$ cat src/rtl/mem_arbiter.sv
// mem_arbiter: shares one memory port between an icache refill port and a data port,
// with round-robin or fixed data priority and a per-transaction timeout.
module mem_arbiter #(
    parameter int unsigned TIMEOUT    = 255,
    parameter bit          FIXED_PRIO = 1'b0
) (
    input  logic        CLK,
    input  logic        resetn,
    input  logic        i_req,
    input  logic [19:0] i_addr,
    output logic        i_fetch,
    output logic [31:0] i_data,
    input  logic        d_req,
    input  logic        d_we,
    input  logic [19:0] d_addr,
    input  logic [31:0] d_wdata,
    input  logic [3:0]  d_wmask,
    output logic        d_done,
    output logic [31:0] d_rdata,
    output logic        mem_req,
    output logic        mem_we,
    output logic [19:0] mem_addr,
    output logic [31:0] mem_wdata,
    output logic [3:0]  mem_wmask,
    input  logic        mem_ack,
    input  logic [31:0] mem_rdata,
    output logic        busy,
    output logic        owner,
    output logic        err
);
    typedef enum logic [1:0] {IDLE, BUSY_I, BUSY_D, RESP} state_t;
    state_t state, state_nx;
    logic [7:0] cnt;
    logic grant, gsel, tmo, fin;
    always_comb begin
        gsel     = (i_req && d_req) ? (FIXED_PRIO ? 1'b1 : ~owner) : d_req;
        grant    = (state == IDLE) && (i_req || d_req);
        mem_req  = (state == BUSY_I) || (state == BUSY_D);
        busy     = state != IDLE;
        // a same-cycle ack always wins over the timeout
        tmo      = !mem_ack && (cnt == 8'(TIMEOUT - 1));
        fin      = mem_req && (mem_ack || tmo);
        i_fetch  = (state == RESP) && !owner;
        d_done   = (state == RESP) && owner;
        state_nx = IDLE;
        case (state)
            IDLE:           state_nx = grant ? (gsel ? BUSY_D : BUSY_I) : IDLE;
            BUSY_I, BUSY_D: state_nx = fin ? RESP : state;
            default:        state_nx = IDLE;
        endcase
    end
    always_ff @(posedge CLK or negedge resetn) begin
        if (!resetn) begin
            state     <= IDLE;
            cnt       <= '0;
            owner     <= 1'b1;
            err       <= 1'b0;
            mem_addr  <= '0;
            mem_we    <= 1'b0;
            mem_wdata <= '0;
            mem_wmask <= '0;
            i_data    <= '0;
            d_rdata   <= '0;
        end else begin
            state <= state_nx;
            if (grant) begin
                owner     <= gsel;
                cnt       <= '0;
                mem_addr  <= gsel ? d_addr : i_addr;
                mem_we    <= gsel && d_we;
                mem_wdata <= gsel ? d_wdata : '0;
                mem_wmask <= gsel ? d_wmask : '0;
            end else if (mem_req && !mem_ack) begin
                cnt <= cnt + 8'd1;
            end
            if (fin && owner)
                d_rdata <= mem_ack ? mem_rdata : '0;
            if (fin && !owner)
                i_data <= mem_ack ? mem_rdata : '0;
            if (fin && !mem_ack)
                err <= 1'b1;
        end
    end
endmodule

$ cat config.mk
export PLATFORM = asap7
export DESIGN_NAME = mem_arbiter
export DESIGN_NICKNAME = d
export VERILOG_FILES = /design/src/rtl/mem_arbiter.sv
export SDC_FILE = /design/constraint.sdc
export NUM_CORES = 1
export LEC_CHECK = 0
export BUFFER_PORTS_ARGS = -buffer_cell BUFx2_ASAP7_75t_R
export CORE_MARGIN = 2
export CORE_UTILIZATION = 32
export CORNER = BC
export DETAILED_ROUTE_END_ITERATION = 10
export PLACE_DENSITY_LB_ADDON = 0.15
export RECOVER_POWER = 50
export SLEW_MARGIN = 5
export SYNTH_ARGS = -nofsm -noshare
export SYNTH_HDL_FRONTEND = slang
export SYNTH_SLANG_ARGS = --single-unit
$ cat constraint.sdc
# times in ps, capacitances in fF
create_clock -name CLK -period 437 [get_ports CLK]
set_clock_uncertainty 10 [all_clocks]
set_input_delay 43.7 -clock CLK [delete_from_list [all_inputs] [get_ports CLK]]
set_output_delay 43.7 -clock CLK [all_outputs]
set_load 0.5 [all_outputs]
======== After elaboration in Yosys (flattened, before gate mapping) ========
Index checks and enable logic that the tools add are counted.
operators by class
  add/subtract/negate cells ............... 1
  eq/ne operators ......................... 5
  muxes and demuxes ....................... 11
  bitwise operators ....................... 1
  reduce and logical (&&, ||, !) cells .... 20
operator list
  operator               number
  $mux W32               2
  $mux W20               1
  $mux W8                2
  $logic_and A1 B1 Y1    11
  $add A8 B1 Y8 const B  1
  $eq A8 B8 Y1 const B   1
  $mux W2                3
  $eq A2 B2 Y1 const B   2
  $mux W4                1
  $pmux W2 S2            1
  $reduce_bool A2 Y1     2
  $logic_or A1 B1 Y1     3
  $eq A2 B1 Y1 const B   1
  $logic_not A1 Y1       2
  $logic_not A2 Y1       1
  $ne A2 B2 Y1 const B   1
  $reduce_or A2 Y1       1
  $mux W1                1
  $not A1 Y1             1
word-level totals
  flip-flop bits (word level) ............. 133
  bits of input ports ..................... 114
  output and inout bits ................... 127
  logic and storage cells ................. 48

======== Depth between registers and ports, before layout ========
Gate-level depths: netlist of run 1.
  word-level depth ........................ 6
  depth in mapped cells ................... 6
  depth with buffers taken out ............ 5

======== Worst setup path before layout of run 1 ========
Ideal clock, no wire load.
  path kind ............................... register to register
  start point ............................. register cnt[3]
  end point ............................... register i_data[10]
  setup time .............................. 5.7 ps
  arrival time ............................ 188.2 ps
  required time ........................... 421.3 ps
  setup slack ............................. 233.1 ps
  stages on the path, launching flop included .. 6
  buffers on the path ..................... 1
  clock period less this slack ............ 203.9 ps
  path through ............................ DFFASRHQNx1 -> OR5x1 -> OR4x2 -> AO21x2 -> BUFx6f -> AO32x1
between the ends
  word-level cells in the longest chain between the ends .. 5
ends and longest elaborated chain
  what                      line  source
  start: declaration        33    logic [7:0] cnt;
  start signal: assignment  74    cnt <= cnt + 8'd1;
  $eq A8 B8 Y1              41    tmo = !mem_ack && (cnt == 8'(TIMEOUT - 1));
  $logic_and A1 B1 Y1       41
  $logic_or A1 B1 Y1        42    fin = mem_req && (mem_ack || tmo);
  $logic_and A1 B1 Y1       42
  $logic_and A1 B1 Y1       78    if (fin && !owner)
  end signal: assignment    79    i_data <= mem_ack ? mem_rdata : '0;
  end: declaration          12    output logic [31:0] i_data,
No other way between the ends.
A chain may end at the register's enable or synchronous reset.

======== Worst setup path after layout of run 1 ========
  start point ............................. register state[0]
  end point ............................... register mem_addr[2]
between the ends
  word-level cells in the longest chain between the ends .. 2
ends and longest elaborated chain
  what                      line  source
  start: declaration        32    state_t state, state_nx;
  start signal: assignment  65    state <= state_nx;
  $logic_not A2 Y1          37    grant = (state == IDLE) && (i_req || d_req);
  $logic_and A1 B1 Y1       37
  end signal: assignment    69    mem_addr <= gsel ? d_addr : i_addr;
  end: declaration          22    output logic [19:0] mem_addr,
No other way between the ends.

==> results of run 1 <==
## stage by stage
| step | util (%) | std cells | setup slack (ps) |
|---|---|---|---|
| floorplan | - | 629 | 233 |
| CTS | 50.7 | 1190 | 168 |
| finish | 51.5 | 1218 | 165 |
| global route | 51.5 | 1218 | 157 |
| detailed placement | 42.8 | 959 | 184 |
| global placement | 42.8 | 959 | 183 |
## worst reg2reg max path, stage delays in order (launching register included)
cell	delay (ps)
DFFASRHQNx1	52
AND2x2	23
INVx1	9
AO21x1	67
BUFx3	50
AO222x2	44
BUFx2	14
## placed cells by master, fill, tap and decap left out, types with 5 or more instances in the layout
cell type and n:
AO22x1 37, AO32x1 32, BUFx10 16, OAI21x1 33, AO222x2 20, DFFASRHQNx1 133, AO21x1 5, TIEHIx1 133
AND2x2 7, INVx1 131, AND3x1 6, NAND2x1 38, BUFx2 470
## sequential cells by signal (all words and copies together) (netlist names)
| signal | flops |
|---|---|
| d_rdata | 32 |
| i_data | 32 |
| mem_wdata | 32 |
| mem_addr | 20 |
| cnt | 8 |
| mem_wmask | 4 |
| state | 2 |
| err | 1 |
| mem_we | 1 |
| owner | 1 |
## logic make-up after synthesis
kind of cell	Yosys count	share of synthesized area [%]
DFF	133	61.4
xor gates and xnor gates	4	0.781
buffers and inverters	163	10.1
and+or+nand+nor	63	6.87
AOI/OAI and AO/OA	133	20.8
other	1	0.0532
## layout make-up
cell class / count / area (um^2) / share of cell area [%]
clock inverters: 9 / 0.802 / 0.625
well taps: 116 / 3.38 / 2.63
clock buffers: 23 / 4.37 / 3.41
inverters: 132 / 5.79 / 4.51
tie cells: 133 / 5.82 / 4.53
repair buffers: 472 / 34.5 / 26.8
multi-input cells: 200 / 23.4 / 18.2
flip-flops and latches: 133 / 50.4 / 39.3
## per-layer routing
metal | wire length, um | up-vias | global-route usage, %
M4 | 411 | 111 | 5.85
M2 | 935 | 3917 | 15.5
M1 | - | 2711 | -
M3 | 957 | 530 | 11.4
M5 | 124 | 0 | 2.58
M7 | 0 | - | 0
M6 | 0 | 0 | 0
## repair_timing
action	CTS	global route
hold endpoints to repair	131	28
hold buffers	199	28
setup endpoints to repair	0	0
resized for setup	0	0
setup buffers	0	0
## power by group
part	leakage (nW)	internal [W]	switching (W)
registers	14.9	0.000736	0.0000973
logic	35.3	0.000509	0.000460
clock network	4.69	0.000287	0.000197
## path summary, 6_finish.rpt
| check | to | slack (ps) |
|---|---|---|
| min in group asynchronous | cnt[7] | 20 |
| worst min-delay path | d_rdata[30] | 3 |
| max in group asynchronous | mem_wdata[3] | 262 |
| worst min register to register | err | 28 |
| worst max register to register | mem_addr[2] | 165 |
| worst max-delay path | mem_addr[2] | 165 |
==> key figures, run 1 <==
Status
  – Outcome: complete, no violations

Die
  – Initial Util: 32.9%
  – DIE HEIGHT: around 20 um
  – Row cnt: 58
  – Die width: 20.0 um
  – Core area: 249 um^2
  – Die area: about 400 um^2
  – I/O Pins: 241

Synth
  – Netlist cell types: 26
  – Ys flop type: DFFASRHQNx1
  – Seq/Total Area, Yosys: 61.4%
  – Commonest cells post-synth: DFFASRHQNx1 (133), INVx1 (131), NAND2x1 (38), AO22x1 (37), OAI21x1 (33)
  – Yosys top cell by area: DFFASRHQNx1
  – YS warnings: 1
  – Syn avg cell area: 0.165 um^2
  – Area contributors post-synth: DFFASRHQNx1 (61%), INVx1 (7.0%), AO22x1 (5.9%)
  – Post-synth ARST share: 100%
  – Top-count cell post-synth: DFFASRHQNx1
  – Post-synthesis cell area: 82.1 um^2
  – Cells after synthesis: 497
  – Synth Register Bits: around 130
  – Synth top area share: 61.4%

Layout
  – Fill cell count: 1346
  – Nets: about 1200
  – Post-route cell area: 128 um^2
  – Share of layout cells above drive strength 1: about half
  – Area Overhead vs Synth: 56.3%
  – Antenna fix cells: 0

Detailed routing
  – Total Wirelength: between 2 and 2.5 mm
  – Avg WL per Cell: 1.99 um
  – DRT Pass-1 Iters: 3
  – Vias per inst: 5.97
  – DRC Markers: 0
  – Final ANT Viol Nets: 0
  – Detailed-route via count: 7269
  – DR iter-0 viols: 183

Timing
  – Worst hold slack: 3.27 ps
  – Worst-margin pin slew: 238 ps
  – Tcrit/Tclk final: 62.2%
  – Max-slew headroom: 25.7%
  – Setup_tns: 0 ps
  – RSZ-0062 raised after global routing: no
  – Tmin final: 272 ps
  – Max Freq: 3.68 GHz
  – # setup viols final: 0
  – Max Slew Vio Count: 0
  – Final hold vios: 0

Clock tree
  – Worst skew pair latency: roughly 61 ps
  – CTS tree: done
  – TritonCTS Buffers: 17
  – Clock Root Buffer: BUFx4
  – Clock transition at path regs: 11 ps
  – Clock Path Buffers: 2
  – CTS H-tree depth: 4
  – Clock Sinks: 133

Setup path
  – Arrival time at the worst endpoint: 318 ps
  – Worst path cell trace: AND2x2 > INVx1 > AO21x1 > BUFx3 > AO222x2 > BUFx2
  – Worst-path maximum fanout: 38
  – R2R Path Start: state[0]
  – CP max stage delay: 67 ps
  – Crit path launch type: register
  – WP depth: 6
  – Worst R2R Path Depth: 6
  – Crit path required time: 483 ps
  – Setup crit start: state[0]
  – CP bufs+invs: 3
  – Worst setup EP type: register
  – Slowest CP cell: AO21x1
  – Worst path top cell family by delay: compound AO/OA/AOI/OAI gates
  – Crit Path Class: reg -> reg

Min path
  – Worst Hold Launch: mem_rdata[30]
  – Min-delay worst type: in -> reg
  – Hold path cells: 4

Power and ir drop
  – Worst VDD drop: 5800 uV
  – Pwr/cell area: 17800 nW/um^2
  – Lkg Pwr: 54.9 nW
  – Total Power: 0.00229 W

Placed design
  – Post-DP HPWL: 1.69 mm
  – Port buffer count: 240
  – Placer Congestion: 0.539
  – Post-Place Cell Area: 107 um^2

GRT
  – Total grt overflow: 0
  – Vias in the first global route: 6445
  – Largest net degree at the start of global routing: 61
  – Global-route wire length before repair: 3.66 mm
  – Tot GR Track Use: 7.06%

Run
  – Max-capacitance violation count: 0
Note: power is estimated with default switching activity, not from simulation.
==> run 2, diff against run 1 <==
Clock period 437 ps to 250 ps, I/O delays scaled along.
==> run 2 against run 1 <==
  * Sequential cell count unchanged
  * Via count up 11%
  * Register-to-register slack worse by 160 ps
  * Core utilization up 4.7 points
  * Cell count up 13%
  * Routed wire length up 9.0%
  * Combinational power up 99%
  * Global-route usage about the same
  * Worst setup slack worse by 160 ps
  * Critical endpoint is now i_data[18]
==> key figures, run 2 (same netlist as run 1, synthesis figures left out) <==
Status
  – Outcome: complete, no violations (unchanged)

GRT
  – Global-route wire length before repair: 3.67 mm (was 3.66 mm)
  – Total grt overflow: 0 (unchanged)
  – Vias in the first global route: 6519 (was 6445)
  – Largest net degree at the start of global routing: 45 (was 61)
  – Tot GR Track Use: 7.08% (was 7.06%)

Detailed routing
  – Detailed-route via count: 8043 (was 7269)
  – Vias per inst: 5.83 (was 5.97)
  – DRC Markers: 0 (unchanged)
  – Total Wirelength: 2.65 mm (was 2.43 mm)
  – DRT Pass-1 Iters: 4 (was 3)
  – M4 WL: 423 um (was 411 um)
  – Avg WL per Cell: 1.92 um (was 1.99 um)
  – Final ANT Viol Nets: 0 (unchanged)
  – DR iter-0 viols: 174 (was 183)
  – M3 Routed Length: 1.14 mm (was 957 um)
  – M2 wire length: 992 um (was 935 um)

Placed design
  – Placer Congestion: 0.542 (was 0.539)
  – Post-DP HPWL: 1.75 mm (was 1.69 mm)
  – Port buffer count: 240 (unchanged)
  – Post-Place Cell Area: 108 um^2 (was 107 um^2)
  – Placed instance count: 970 (was 959)

Layout
  – Share of layout cells above drive strength 1: 55.8% (was 49.3%)
  – Sequential cell area: 50.4 um^2 (unchanged)
  – Fill cell count: 1309 (was 1346)
  – Most frequent cells in the layout: BUFx2 (625), DFFASRHQNx1 (133), TIEHIx1 (133) (was BUFx2 (470), DFFASRHQNx1 (133), TIEHIx1 (133))
  – Nets: 1366 (was 1203)
  – Multi-input logic area: 23.4 um^2 (unchanged)
  – Top Registers: d_rdata: 32 flops, i_data: 32 flops, mem_wdata: 32 flops (unchanged)
  – Finished Layout Cells: 1380 (was 1218)
  – Area Overhead vs Synth: 70.7% (was 56.3%)
  – Post-route cell area: 140 um^2 (was 128 um^2)
  – Core Util, Final: 56.2% (was 51.5%)
  – Most common cell after layout, fill and taps aside: BUFx2 (unchanged)
  – Antenna fix cells: 0 (unchanged)

Die
  – Initial Util: 32.9% (unchanged)
  – I/O Pins: 241 (unchanged)
  – DIE HEIGHT: 20.0 um (unchanged)
  – Die area: 401 um^2 (unchanged)
  – Die width: 20.0 um (unchanged)
  – Row cnt: 58 (unchanged)
  – Core area: 249 um^2 (unchanged)

Setup path
  – Worst-path maximum fanout: 32 (was 38)
  – Slowest CP cell: DFFASRHQNx1 (was AO21x1)
  – Worst R2R Path Depth: 5 (was 6)
  – CP max stage delay: 46 ps (was 67 ps)
  – CP bufs+invs: 1 (was 3)
  – Arrival time at the worst endpoint: 287 ps (was 318 ps)
  – Crit path launch type: register (unchanged)
  – Worst setup EP type: register (unchanged)
  – Worst path cell trace: OR5x1 > OR4x2 > AO21x2 > AO32x1 > BUFx2 (was AND2x2 > INVx1 > AO21x1 > BUFx3 > AO222x2 > BUFx2)
  – R2R Path Start: cnt[4] (was state[0])
  – Flop2flop setup slack: 9 ps (was 165 ps)
  – Crit Path Class: reg -> reg (unchanged)
  – Worst path top cell family by delay: simple AND/OR/NAND/NOR gates (was compound AO/OA/AOI/OAI gates)
  – Crit path required time: 296 ps (was 483 ps)
  – R2r endpoint: i_data[18] (was mem_addr[2])

Clock tree
  – Clock Root Buffer: BUFx4 (unchanged)
  – CTS tree: done (unchanged)
  – Post-CTS Setup Bufs: 0 (unchanged)
  – TritonCTS Buffers: 17 (unchanged)
  – Clock transition at path regs: 11 ps (about the same)
  – CTS H-tree depth: 4 (unchanged)
  – Worst skew pair latency: 61 ps (about the same)
  – Post-cts sizing count: 0 (unchanged)
  – Clock Sinks: 133 (unchanged)
  – Clock Path Buffers: 2 (unchanged)

Timing
  – Tcrit/Tclk final: 96.5% (was 62.2%)
  – Tmin final: 241 ps (was 272 ps)
  – Setup_tns: 0 ps (unchanged)
  – # setup viols final: 0 (unchanged)
  – RSZ-0062 raised after global routing: no (unchanged)
  – Max Slew Vio Count: 0 (unchanged)
  – Worst-margin pin slew: 147 ps (was 238 ps)
  – Max-slew headroom: 54.2% (was 25.7%)
  – Max Freq: 4.15 GHz (was 3.68 GHz)
  – Final hold vios: 0 (unchanged)

Min path
  – WHS Endpoint: mem_wdata[30] (was d_rdata[30])
  – Hold path cells: 5 (was 4)
  – Min-delay worst type: in -> reg (unchanged)
  – Worst Hold Launch: d_wdata[30] (was mem_rdata[30])

Power and ir drop
  – Pwr/cell area: 29800 nW/um^2 (was 17800 nW/um^2)
  – Worst VDD drop: 8430 uV (was 5800 uV)
  – Lkg Pwr: 63.8 nW (was 54.9 nW)

Run
  – Max-capacitance violation count: 0 (unchanged)
run 2: cell count changes in the layout (fill, tap and decap cells not counted):
cell / delta
BUFx2: +155
BUFx6f: +5
BUFx3: +3
INVx3: +3
BUFx8: -2
BUFx12: -1
INVx4: -1
run 2: power by group:
| group | internal (W) | leakage (nW) | total [W] | switching [W] |
|---|---|---|---|---|
| clock | 0.000443 | 4.24 | 0.000792 | 0.000349 |
| combinational | 0.00107 | 44.8 | 0.00193 | 0.000866 |
| sequential | 0.00128 | 14.9 | 0.00146 | 0.000172 |
run 2: layout make-up:
cell class | count | share of cell area (%)
sequential | 133 | 35.9
timing repair buffer | 635 | 33.3
inverter | 132 | 4.13
tap | 116 | 2.41
clock buffer | 20 | 2.70
multi-input combinational | 200 | 16.7
clock inverter | 11 | 0.665
tie | 133 | 4.15
run 2: worst max-delay path by stage:
stage | start | to | cells past startpoint
2_1_floorplan | cnt[3] | i_data[10] | 5
3_3_place_gp | cnt[4] | i_data[15] | 4
3_5_place_dp | cnt[4] | i_data[13] | 4
4_1_cts | cnt[4] | i_data[12] | 4
5_1_grt | cnt[1] | i_data[18] | 5
6_report | cnt[4] | i_data[18] | 5
run 2: worst min-delay path: cells and delay by family:
kind                   cells  cell delay, ps
AO/OA/AOI/OAI              1              13
buffers and inverters      4              47
run 2: metal layers:
metal,global-route usage (%),share of wire (%)
M2,16.1,37
M3,11.6,43
M4,5.70,16
M5,1.98,3.3
M6,0,0
M7,0,0
run 2: through the flow:
| stage | setup WS (ps) | total power, W | hold WS, ps |
|---|---|---|---|
| floorplan | 46.1 | 0.00244 | -10.8 |
| global placement | 23.9 | 0.00305 | 27.4 |
| detailed placement | 22.0 | 0.00305 | 27.4 |
| CTS | 19.6 | 0.00409 | -32.3 |
| global route | 2.99 | 0.00435 | 0.577 |
| finish | 8.84 | 0.00418 | 2.93 |
run 2: repair_timing:
| item | 4_1_cts | 5_1_grt |
|---|---|---|
| setup endpoints to repair | 0 | 0 |
| hold buffers | 201 | 178 |
| endpoints found under the hold margin | 161 | 142 |
